### src/rtl/supercar_seq.sv
// supercar_seq: prescaled bounce FSM driving an up/down loadable counter into a one-hot LED scan; SUPERCAR_TRAIL_EN adds a 2-LED trail
module supercar_seq #(
  parameter int N_BIT       = 4,
  parameter int MAX_POS     = 7,
  parameter int PRESC_BITS  = 8,
  parameter int DWELL_TICKS = 2
) (
  input  logic                  clk,
  input  logic                  rst,
  input  logic                  start,
  input  logic                  stop,
  input  logic [PRESC_BITS-1:0] speed,
  input  logic [N_BIT-1:0]      cnt_in,
  output logic                  cnt_en,
  output logic                  cnt_dnu,
  output logic                  cnt_pl,
  output logic [N_BIT-1:0]      cnt_pin,
  output logic [MAX_POS:0]      led,
  output logic                  busy,
  output logic                  dir
);
  localparam int DW = DWELL_TICKS > 1 ? $clog2(DWELL_TICKS) : 1;
  localparam logic [N_BIT-1:0] MAX_V = N_BIT'(MAX_POS);
  typedef enum logic [2:0] {IDLE, LOAD, RUN_UP, DWELL_HI, RUN_DOWN, DWELL_LO} state_t;
  state_t state, nxt;
  logic [PRESC_BITS-1:0] presc;
  logic [DW-1:0] dwell;
  logic running, in_dwell, tick, dwell_done;
  logic [MAX_POS:0] led_nxt;
  function automatic logic [MAX_POS:0] onehot(input logic [N_BIT-1:0] v);
    onehot = '0;
    for (int i = 0; i <= MAX_POS; i++) onehot[i] = v == N_BIT'(i);
  endfunction
  assign running    = state inside {RUN_UP, DWELL_HI, RUN_DOWN, DWELL_LO};
  assign in_dwell   = state inside {DWELL_HI, DWELL_LO};
  assign tick       = running && presc >= speed;
  assign dwell_done = dwell == DW'(DWELL_TICKS - 1);
  // state register
  always_ff @(posedge clk)
    state <= rst ? IDLE : nxt;
  // next state; stop overrides everything outside IDLE
  always_comb begin
    nxt = state;
    case (state)
      IDLE:     nxt = start && !stop ? LOAD : IDLE;
      LOAD:     nxt = RUN_UP;
      RUN_UP:   nxt = tick && cnt_in >= MAX_V ? DWELL_HI : RUN_UP;
      DWELL_HI: nxt = tick && dwell_done ? RUN_DOWN : DWELL_HI;
      RUN_DOWN: nxt = tick && cnt_in == '0 ? DWELL_LO : RUN_DOWN;
      DWELL_LO: nxt = tick && dwell_done ? RUN_UP : DWELL_LO;
      default:  nxt = IDLE;
    endcase
    if (stop && state != IDLE) nxt = IDLE;
  end
  // counter controls; enable suppressed while stop aborts the scan
  always_comb begin
    cnt_pl  = state == LOAD;
    cnt_dnu = state == RUN_DOWN;
    cnt_pin = '0;
    busy    = state != IDLE;
    dir     = state inside {RUN_DOWN, DWELL_LO};
    cnt_en  = !stop && (state == LOAD
              || (state == RUN_UP && tick && cnt_in < MAX_V)
              || (state == RUN_DOWN && tick && cnt_in != '0));
  end
  // prescaler and dwell counter restart on every state change
  always_ff @(posedge clk) begin
    presc <= rst || nxt != state || !running || tick ? '0 : presc + 1'b1;
    dwell <= rst || nxt != state || !in_dwell ? '0 : tick ? dwell + 1'b1 : dwell;
  end
`ifdef SUPERCAR_TRAIL_EN
  logic [N_BIT-1:0] last_pos, prev_pos, prev_nxt;
  assign prev_nxt = state == LOAD ? '0 : busy && cnt_in != last_pos ? last_pos : prev_pos;
  assign led_nxt  = onehot(cnt_in) | onehot(prev_nxt);
  // remember the previous distinct position for the trail
  always_ff @(posedge clk) begin
    last_pos <= rst || state == LOAD ? '0 : cnt_in;
    prev_pos <= rst ? '0 : prev_nxt;
  end
`else
  assign led_nxt = onehot(cnt_in);
`endif
  // registered LED bar, dark while idle
  always_ff @(posedge clk)
    led <= rst || !busy ? '0 : led_nxt;
endmodule

### config.mk
export PLATFORM = asap7
export DESIGN_NAME = supercar_seq
export DESIGN_NICKNAME = d
export VERILOG_FILES = /design/src/rtl/supercar_seq.sv
export SDC_FILE = /design/constraint.sdc
export NUM_CORES = 1
export LEC_CHECK = 0
export BUFFER_PORTS_ARGS = -buffer_cell BUFx2_ASAP7_75t_R
export CAP_MARGIN = 25
export CORE_MARGIN = 1.2
export CORE_UTILIZATION = 53
export CORNER = BC
export CTS_CLUSTER_DIAMETER = 25
export DETAILED_ROUTE_END_ITERATION = 16
export PLACE_DENSITY = 0.81
export SLEW_MARGIN = 20
export SYNTH_ARGS = -nofsm -noshare
export SYNTH_HDL_FRONTEND = slang
export SYNTH_SLANG_ARGS = --single-unit
### constraint.sdc
# times in ps, capacitances in fF
create_clock -name clk -period 200 [get_ports clk]
set_input_delay 10 -clock clk [delete_from_list [all_inputs] [get_ports clk]]
set_output_delay 10 -clock clk [all_outputs]
set_load 1 [all_outputs]
After elaboration in Yosys (flattened, before gate mapping) --
Index checks and enable logic that the tools add are counted.
Word-level totals: register bits 20, output and inout bits 17, word-level logic and storage cells 58
Cells by class: $add $sub $neg 2, magnitude comparators 3, equal/unequal tests 13, muxes and demuxes 7, reductions and logical operators 29
Operators with widths (count):
- 3-bit one-hot mux with 6 select lines | 1
- 4-bit by 3-bit == test with 1-bit output (second input constant) | 4
- 1-bit logical AND | 11
- 3-bit 2-to-1 mux | 3
- 8-bit by 1-bit adder with 8-bit output (second input constant) | 1
- 4-bit by 2-bit == test with 1-bit output (second input constant) | 2
- 8-bit >= comparator | 1
- 4-bit nonzero test | 2
- 1-bit logical OR | 7
- 3-bit by 2-bit == test with 1-bit output (second input constant) | 2
- 3-bit == test (second input constant) | 2
- 4-bit by 1-bit == test with 1-bit output (second input constant) | 1
- 4-bit by 3-bit >= comparator with 1-bit output (second input constant) | 1
- 1-bit logical NOT | 4
- 4-bit logical NOT | 1
- 4-bit by 3-bit < comparator with 1-bit output (second input constant) | 1
- 2-bit nonzero test | 2
- 3-bit by 1-bit == test with 1-bit output (second input constant) | 1
- 3-bit logical NOT | 1
- 1-bit 2-to-1 mux | 3
- 3-bit inequality test | 1
- 3-bit nonzero test | 1
- 1-bit adder (second input constant) | 1

Depth between registers and ports, before layout --
Gate-level depths: netlist (run 1).
depth after elaboration 11, depth in mapped cells 7

Least setup slack after synthesis (run 1) --
OpenSTA, ideal clock, no wires.
path type register to register, start point reg presc[6], end point reg state[1], setup time 10.1 ps, data arrival time 182.8 ps, required time 189.9 ps, path slack 7.1 ps, cell stages (with the launch flop) 7, buffers on the path 0, cells stage by stage DFFHQNx1 > XNOR2x2 > OR4x1 > AO21x2 > OA211x2 > AO21x1 > OA211x2
Between the ends: longest elaborated chain between the ends 6, elaborated cells between the ends (all ways) 7
Ends and longest elaborated chain:
- from (decl) | RTL line 26 | logic [PRESC_BITS-1:0] presc;
- from (signal assigned) | RTL line 68 | presc <= rst || nxt != state || !running || tick ? '0 : presc + 1'b1;
- 8-bit >= comparator (*) | RTL line 36 | assign tick = running && presc >= speed;
- 1-bit logical AND (*) | RTL line 36
- 1-bit logical AND (*) | RTL line 48, 50
- 3-bit 2-to-1 mux, on equally long branches | RTL line 50, 48
- 3-bit one-hot mux with 6 select lines (*) | RTL line 44 | case (state)
- 3-bit 2-to-1 mux (*) | RTL line 53 | if (stop && state != IDLE) nxt = IDLE;
- to (signal assigned) | RTL line 40 | state <= rst ? IDLE : nxt;
- to (decl) | RTL line 25 | state_t state, nxt;
Every way passes the cells marked *; elsewhere a longest branch is shown, timed or not. A chain may end at the register's enable or synchronous reset.

Final worst setup path (run 1) --
start point reg presc[7], end point out cnt_en
Between the ends: longest elaborated chain between the ends 7, elaborated cells between the ends (all ways) 9
Ends and longest elaborated chain:
- 8-bit >= comparator (*) | RTL line 36
- 1-bit logical AND (*) | RTL line 36
- 1-bit logical AND (2 in a row) | RTL line 63 | || (state == RUN_UP && tick && cnt_in < MAX_V)
- 1-bit logical OR | RTL line 63
- 1-bit logical OR (*) | RTL line 64 | || (state == RUN_DOWN && tick && cnt_in != '0));
- 1-bit logical AND (*) | RTL line 62 | cnt_en = !stop && (state == LOAD
- to (decl) | RTL line 14 | output logic cnt_en,
Marks and branches as above.

==> results of run 1 <==
==> final timing paths <==
| path | from | to |
|---|---|---|
| worst max-delay path | presc[7] | cnt_en |
| worst max register to register | presc[1] | presc[6] |
| worst min-delay path | cnt_in[0] | led[3] |
| worst min register to register | presc[4] | presc[4] |
==> cells by family (layout without fill, tap and decap cells) <==
family,count (synthesis),in the layout,share of synthesized area (%)
AOI/OAI and AO/OA,26,26,18.09
xor gates and xnor gates,8,8,8.000
adders and majority gates,2,2,1.636
buffers and inverters,24,72,8.091
DFF,20,20,36.36
other,1,4,0.2727
and+or+nand+nor,50,50,27.55
==> state kept, by name, indices dropped and copies added, names as in the netlist <==
register,flops
led,8
presc,8
state,3
dwell,1
==> worst max-delay path, stage by stage (launching register included) <==
cell and delay [ps]:
DFFHQNx1_ASAP7_75t_R 44, XNOR2x2_ASAP7_75t_R 28, OR4x1_ASAP7_75t_R 28, AND2x2_ASAP7_75t_R 18
OAI21x1_ASAP7_75t_R 7, AND3x1_ASAP7_75t_R 19, OA21x2_ASAP7_75t_R 15, BUFx3_ASAP7_75t_R 12
==> area by class of cell <==
class                      instances  area, µm²  share of cell area (%)
clock buffer                       3     0.2187                   1.045
clock inverter                     1    0.07290                  0.3482
inverter                          18     0.7873                   3.760
multi-input combinational         86      8.865                   42.34
sequential                        20      5.847                   27.92
tap                               38      1.108                   5.292
tie                                4     0.1750                  0.8357
timing repair buffer              50      3.864                   18.45
==> repair_timing <==
action | 4_1_cts | 5_1_grt
pin swaps | 5 | 2
setup endpoints to repair | 1 | 6
gates cloned | 0 | 0
hold endpoints to repair | 9 | 0
hold buffers | 8 | 0
setup buffers | 5 | 0
resized for setup | 2 | 0
==> layout by cell type (no fill, tap or decap), types with 4 or more instances in the layout <==
master and n:
AND2x2_ASAP7_75t_R 13, AND3x1_ASAP7_75t_R 20, BUFx2_ASAP7_75t_R 38, BUFx3_ASAP7_75t_R 15, DFFHQNx1_ASAP7_75t_R 19, INVx1_ASAP7_75t_R 18, NOR2x1_ASAP7_75t_R 4, OA211x2_ASAP7_75t_R 4
OA21x2_ASAP7_75t_R 7, OAI21x1_ASAP7_75t_R 6, OR2x2_ASAP7_75t_R 4, OR3x1_ASAP7_75t_R 5, TIELOx1_ASAP7_75t_R 4, XOR2x2_ASAP7_75t_R 5
==> per-layer routing <==
metal / GRT usage [%] / up-vias / part of all wire, % / wire length (µm)
M7: 0 / - / 0 / 0
M6: 0 / 0 / 0 / 0
M5: 2.311 / 0 / 5.1 / 15
M4: 2.117 / 15 / 13 / 38
M3: 12.89 / 67 / 47 / 139
M2: 12.26 / 670 / 34 / 102
M1: - / 533 / - / -
==> power by group through the flow <==
stage / clock, mW / combinational (mW) / sequential [mW]
final: 0.0731 / 0.0348 / 0.151
after global routing: 0.0782 / 0.0368 / 0.152
after CTS: 0.0738 / 0.0346 / 0.151
after detailed placement: 0 / 0.0310 / 0.158
after global placement: 0 / 0.0305 / 0.157
after floorplan: 0 / 0.0187 / 0.158
==> synthesized netlist by cell type <==
cell	number
AND2x2_ASAP7_75t_R	13
AND3x1_ASAP7_75t_R	20
AND4x2_ASAP7_75t_R	1
AO21x1_ASAP7_75t_R	3
AO21x2_ASAP7_75t_R	1
AO22x1_ASAP7_75t_R	1
AO32x1_ASAP7_75t_R	2
BUFx2_ASAP7_75t_R	5
BUFx6f_ASAP7_75t_R	1
DFFHQNx1_ASAP7_75t_R	20
INVx1_ASAP7_75t_R	18
MAJx2_ASAP7_75t_R	2
NAND2x1_ASAP7_75t_R	2
NOR2x1_ASAP7_75t_R	4
OA211x2_ASAP7_75t_R	4
OA21x2_ASAP7_75t_R	7
OA22x2_ASAP7_75t_R	2
OAI21x1_ASAP7_75t_R	6
OR2x2_ASAP7_75t_R	4
OR3x1_ASAP7_75t_R	5
OR4x1_ASAP7_75t_R	1
TIELOx1_ASAP7_75t_R	1
XNOR2x2_ASAP7_75t_R	3
XOR2x2_ASAP7_75t_R	5
==> stage by stage <==
step / setup slack (ps) / hold slack (ps) / cell area (µm²) / cells / utilization (%)
floorplan: 7.078 / 9.462 / 16.17 / 134 / -
finish: -16.27 / 1.729 / 20.94 / 220 / 74.83
global route: -21.82 / 0.7277 / 20.94 / 220 / 74.83
CTS: -16.26 / 1.296 / 20.94 / 220 / 74.83
global placement: 10.34 / 28.83 / 19.60 / 203 / 70.04
detailed placement: 6.994 / 29.07 / 19.60 / 203 / 70.04
==> key figures, run 1 <==
Run status
  – Result of the run: finished, violations left
  – Violated checks: setup timing

Global route
  – Global-route wire length before repair: 494 µm
  – Global-route usage over all layers: 6.082%
  – Maximum number of pins on one net before global-route repair: 13
  – Global-route congestion overflow total: 0
  – Vias in the first global route: 1,254

STA
  – Final cycle utilization of the critical path: 108.1%
  – RSZ-0062 raised after global routing: yes
  – Endpoints failing hold: 0
  – Transition time at the pin with the least slew margin: 51.55 ps
  – Finish-stage setup viols: 1
  – Post-layout worst setup margin: -16.27 ps
  – Final sum of negative setup slack: -16.27 ps
  – Final count of pins violating max slew: 0
  – Minimum period implied by the final worst setup slack: 216.3 ps
  – Post-Route Skew: 3.052 ps
  – Worst slew margin relative to its limit: 83.89%
  – Max Fclk: 4.624 GHz

Clock tree
  – Inserted Clock Buffers: 3
  – CTS Root Buffer Type: BUFx2_ASAP7_75t_R
  – Count of clock tree sinks: 20
  – CTS H-tree depth: 1
  – Clk Latency, worst-skew pair: 35 ps
  – CTS Buffer Depth: 2
  – Clock tree from TritonCTS: done
  – Clock transition at the registers of the reported paths: 27 ps

Logic synthesis
  – Number of synthesis warnings: 1
  – Most area-consuming cells after synthesis: DFFHQNx1_ASAP7_75t_R (36%), AND3x1_ASAP7_75t_R (11%), AND2x2_ASAP7_75t_R (7.1%)
  – Cell area after technology mapping: 16.04 µm²
  – Share of synthesized area occupied by flip-flops and latches: 36.36%
  – Cell taking the most area after synthesis: DFFHQNx1_ASAP7_75t_R
  – Post-synthesis area per instance: 0.1224 µm²
  – Share of the synthesized area in the top cell type: 36.36%
  – Post-synthesis instance total: 131
  – Post-synth cell types: 24
  – Count of state elements after synthesis: 20

Flow run
  – Max-cap violation count: 0

Final layout
  – Net count, final: 199
  – Filler cell count: 164
  – Area growth from synthesis to layout: 30.55%
  – Share of post-route cells with drive strength above 1: 53.30%
  – Count of inserted antenna diode cells: 0

Pwr
  – Part of the power in the clock network: 28.2%
  – Pwr/cell area: 12,390 nW/µm²
  – Net switching power: 0.06693 mW
  – Cell-internal power: 0.1924 mW
  – Comb pwr share: 13.4%
  – Proportion of power drawn by flip-flops and latches: 58.4%
  – Total power of the final layout: 0.2593 mW
  – Peak supply drop: 0.006192 V
  – Leak pwr: 14.78 nW
  – Switching Fraction: 25.81%

Floorplanning
  – Height of the chip: 7.900 µm
  – Total number of placement rows: 19
  – Effective utilization at floorplan: 57.32%
  – Placeable Area: 27.98 µm²
  – Die Area: 62.41 µm²
  – Io pins: 33
  – Die X-Extent: 7.900 µm

Setup path
  – Number of cell instances on the worst register-to-register path: 7
  – Startpoint kind of the worst setup timing path: register
  – CP Class: reg -> out
  – Data arrival time of the critical path: 206 ps
  – Highest net fanout along the worst path: 2
  – Kind of capture point of the worst setup path: output port
  – Reg-to-reg setup timing slack: 0.6 ps
  – Required time of the critical path: 190 ps

Detailed routing
  – DR iter-0 viols: 53
  – Length of the first detailed-routing pass in iterations: 2
  – Number of vias per cell after detailed routing: 5.841
  – Detailed-route wire length: 296 µm
  – DR WL/cell: 1.345 µm
  – DRC violations left: 0
  – Routed Antenna Nets: 0
  – Vias after detailed routing: 1,285

Min path
  – Path category of the worst min-delay check: in -> reg
  – Worst hold path cell count: 3

Placement
  – Sum of net half-perimeters after detailed placement: 239.4 µm
  – Number of port buffers: 28
  – Weighted congestion at the end of routability-driven global placement: 0.4906
Note: power is estimated with default switching activity, not from simulation.
==> run 2, diff against run 1 <==
SKIP_CTS_REPAIR_TIMING = 1   (was unset)
==> run 2 against run 1 <==
Against the previous run:
- the run ends with hold timing, setup timing unresolved
- flip-flop and latch count did not move
- largest power group unchanged
- largest cell class unchanged
- wire length decreased by 0.34%
- maximum frequency is 0.30% lower
- hold slack worse by 2.7 ps
- utilization fell by 0.52 points
- non-clock buffer count decreased by 2
- cell count is 0.91% lower
==> key figures, run 2 (synthesized netlist as in run 1, its figures left out) <==
Floorplanning
  – Placeable Area: 27.98 µm² (unchanged)
  – Io pins: 33 (unchanged)
  – Die Area: 62.41 µm² (unchanged)
  – Die X-Extent: 7.900 µm (unchanged)
  – Total number of placement rows: 19 (unchanged)
  – Effective utilization at floorplan: 57.32% (unchanged)
  – Height of the chip: 7.900 µm (unchanged)

Clock tree
  – Clk Latency, worst-skew pair: 34 ps (about the same)
  – CTS Root Buffer Type: BUFx2_ASAP7_75t_R
  – Clock transition at the registers of the reported paths: 26 ps (about the same)
  – CTS Buffer Depth: 2 (unchanged)
  – Clock tree from TritonCTS: done
  – Count of clock tree sinks: 20 (unchanged)
  – CTS H-tree depth: 1 (unchanged)
  – Inserted Clock Buffers: 3 (unchanged)

STA
  – Endpoints failing hold: 2 (+2)
  – Final cycle utilization of the critical path: 108.5% (+0.33 points)
  – RSZ-0062 raised after global routing: yes
  – Minimum period implied by the final worst setup slack: 216.9 ps (+0.6580 ps)
  – Post-Route Skew: 2.722 ps (-0.3306 ps)
  – Transition time at the pin with the least slew margin: 51.35 ps (-0.1968 ps)
  – Worst slew margin relative to its limit: 83.95% (about the same)
  – Final sum of negative setup slack: -16.93 ps (-0.6580 ps)
  – Post-layout worst setup margin: -16.93 ps (-0.6580 ps)
  – Finish-stage setup viols: 1 (unchanged)
  – Max Fclk: 4.610 GHz (-0.30%)
  – Final count of pins violating max slew: 0 (unchanged)
  – WHS: -1.013 ps (-2.742 ps)

Final layout
  – Share of post-route cells with drive strength above 1: 52.78% (-0.52 points)
  – Largest registers: led: 8 flops, presc: 8 flops, state: 3 flops
  – Net count, final: 197 (-1.0%)
  – Commonest non-fill, non-tap cell in the layout: BUFx2_ASAP7_75t_R
  – Count of inserted antenna diode cells: 0 (unchanged)
  – Area growth from synthesis to layout: 29.64%
  – Most frequent cells in the layout: BUFx2_ASAP7_75t_R (36), AND3x1_ASAP7_75t_R (20), DFFHQNx1_ASAP7_75t_R (19), INVx1_ASAP7_75t_R (18), BUFx3_ASAP7_75t_R (15)

Setup path
  – First element of the critical path: presc[7]
  – Highest net fanout along the worst path: 2 (unchanged)
  – Number of cell instances on the worst register-to-register path: 7 (unchanged)
  – Kind of capture point of the worst setup path: output port
  – R2r startpoint: presc[1]
  – Reg-to-reg setup timing slack: 1 ps (about the same)
  – CP Class: reg -> out
  – Required time of the critical path: 190 ps (about the same)
  – Worst setup path endpoint: cnt_en
  – Data arrival time of the critical path: 207 ps (about the same)
  – Worst flop-to-flop path endpoint: presc[6]
  – Startpoint kind of the worst setup timing path: register

Detailed routing
  – Routed Antenna Nets: 0 (unchanged)
  – DR WL/cell: 1.353 µm (+0.58%)
  – Detailed-route wire length: 295 µm (-0.34%)
  – Vias after detailed routing: 1,241 (-3.4%)
  – DR iter-0 viols: 58 (+9.4%)
  – Number of vias per cell after detailed routing: 5.693 (-2.5%)
  – DRC violations left: 0 (unchanged)
  – Length of the first detailed-routing pass in iterations: 3 (+1)

Run status
  – Violated checks: hold timing, setup timing
  – Result of the run: finished, violations left

Pwr
  – Cell-internal power: 0.1918 mW (-0.33%)
  – Peak supply drop: 0.006389 V (+3.2%)
  – Net switching power: 0.06621 mW (-1.1%)
  – Switching Fraction: 25.66% (-0.14 points)
  – Proportion of power drawn by flip-flops and latches: 58.7% (+0.3 points)
  – Total power of the final layout: 0.2580 mW (-0.52%)
  – Comb pwr share: 13.1% (-0.3 points)
  – Pwr/cell area: 12,410 nW/µm² (+0.18%)
  – Part of the power in the clock network: 28.2% (about the same)
  – Leak pwr: 14.63 nW (-0.96%)

Global route
  – Global-route usage over all layers: 5.761% (-0.32 points)
  – M3 usage in global routing: 12.26% (-0.63 points)
  – M4 Usage GRT: 2.186% (+0.068 points)
  – Maximum number of pins on one net before global-route repair: 13 (unchanged)
  – M2 track demand over resource: 11.34% (-0.91 points)
  – Vias in the first global route: 1,200 (-4.3%)
  – Global-route congestion overflow total: 0 (unchanged)
  – Busiest grt layer: M3
  – Global-route wire length before repair: 469 µm (-5.1%)

Placement
  – Number of port buffers: 28 (unchanged)
  – Setup Slack @ Placement: 6.994 ps (unchanged)
  – Sum of net half-perimeters after detailed placement: 239.4 µm (unchanged)
  – Weighted congestion at the end of routability-driven global placement: 0.4906 (unchanged)

Min path
  – Path category of the worst min-delay check: in -> reg

Flow run
  – Max-cap violation count: 0 (unchanged)
## run 2: cell count changes in the layout (fill, tap and decap cells not counted)
cell	previous run	this run
BUFx2_ASAP7_75t_R	38	36
## run 2: area by class of cell
type                            count  area (µm²)
Clock buffer                        3      0.2187
Clock inverter                      1     0.07290
Fill cell                         164       7.188
Inverter                           18      0.7873
Multi-Input combinational cell     86       8.865
Sequential cell                    20       5.847
Tap cell                           38       1.108
Tie cell                            4      0.1750
Timing Repair Buffer               48       3.718
## run 2: stage by stage
| stage | hold slack, ps | utilization [%] | instances | cell area [µm²] |
|---|---|---|---|---|
| after CTS | -10.68 | 71.08 | 207 | 19.89 |
| after global routing | 0.7060 | 74.31 | 218 | 20.79 |
| after detailed placement | 29.07 | 70.04 | 203 | 19.60 |
| after floorplan | 9.462 | - | 134 | 16.17 |
| after global placement | 28.83 | 70.04 | 203 | 19.60 |
| final | -1.013 | 74.31 | 218 | 20.79 |
## run 2: power groups by stage
stage	combinational, mW	clock (mW)	sequential (mW)
5_1_grt	0.0358	0.0782	0.152
3_5_place_dp	0.0310	0	0.158
6_report	0.0339	0.0727	0.151
4_1_cts	0.0311	0.0738	0.151
2_1_floorplan	0.0187	0	0.158
3_3_place_gp	0.0305	0	0.157
## run 2: worst max-delay path: stages, from the launching register on
cell	delay [ps]
DFFHQNx1_ASAP7_75t_R	44
XNOR2x2_ASAP7_75t_R	28
OR4x1_ASAP7_75t_R	28
AND2x2_ASAP7_75t_R	18
OAI21x1_ASAP7_75t_R	7
AND3x1_ASAP7_75t_R	19
OA21x2_ASAP7_75t_R	15
BUFx3_ASAP7_75t_R	12
## run 2: worst min-delay path by stage
stage / startpoint / slack, ps / depth (start not counted) / endpoint
after detailed placement: cnt_in[0] / 29 / 2 / led[5]
final: rst / -1 / 3 / dwell
after floorplan: cnt_in[0] / 9 / 1 / led[1]
after global placement: cnt_in[0] / 29 / 2 / led[7]
after CTS: cnt_in[0] / -11 / 2 / led[5]
after global routing: rst / 0.7 / 3 / led[0]
## run 2: metal layers
metal	vias up	wire (µm)	share of wire, %
M1	529	-	-
M2	624	101	34
M3	75	138	47
M4	13	41	14
M5	0	13	4.4
M6	0	0	0
M7	-	0	0
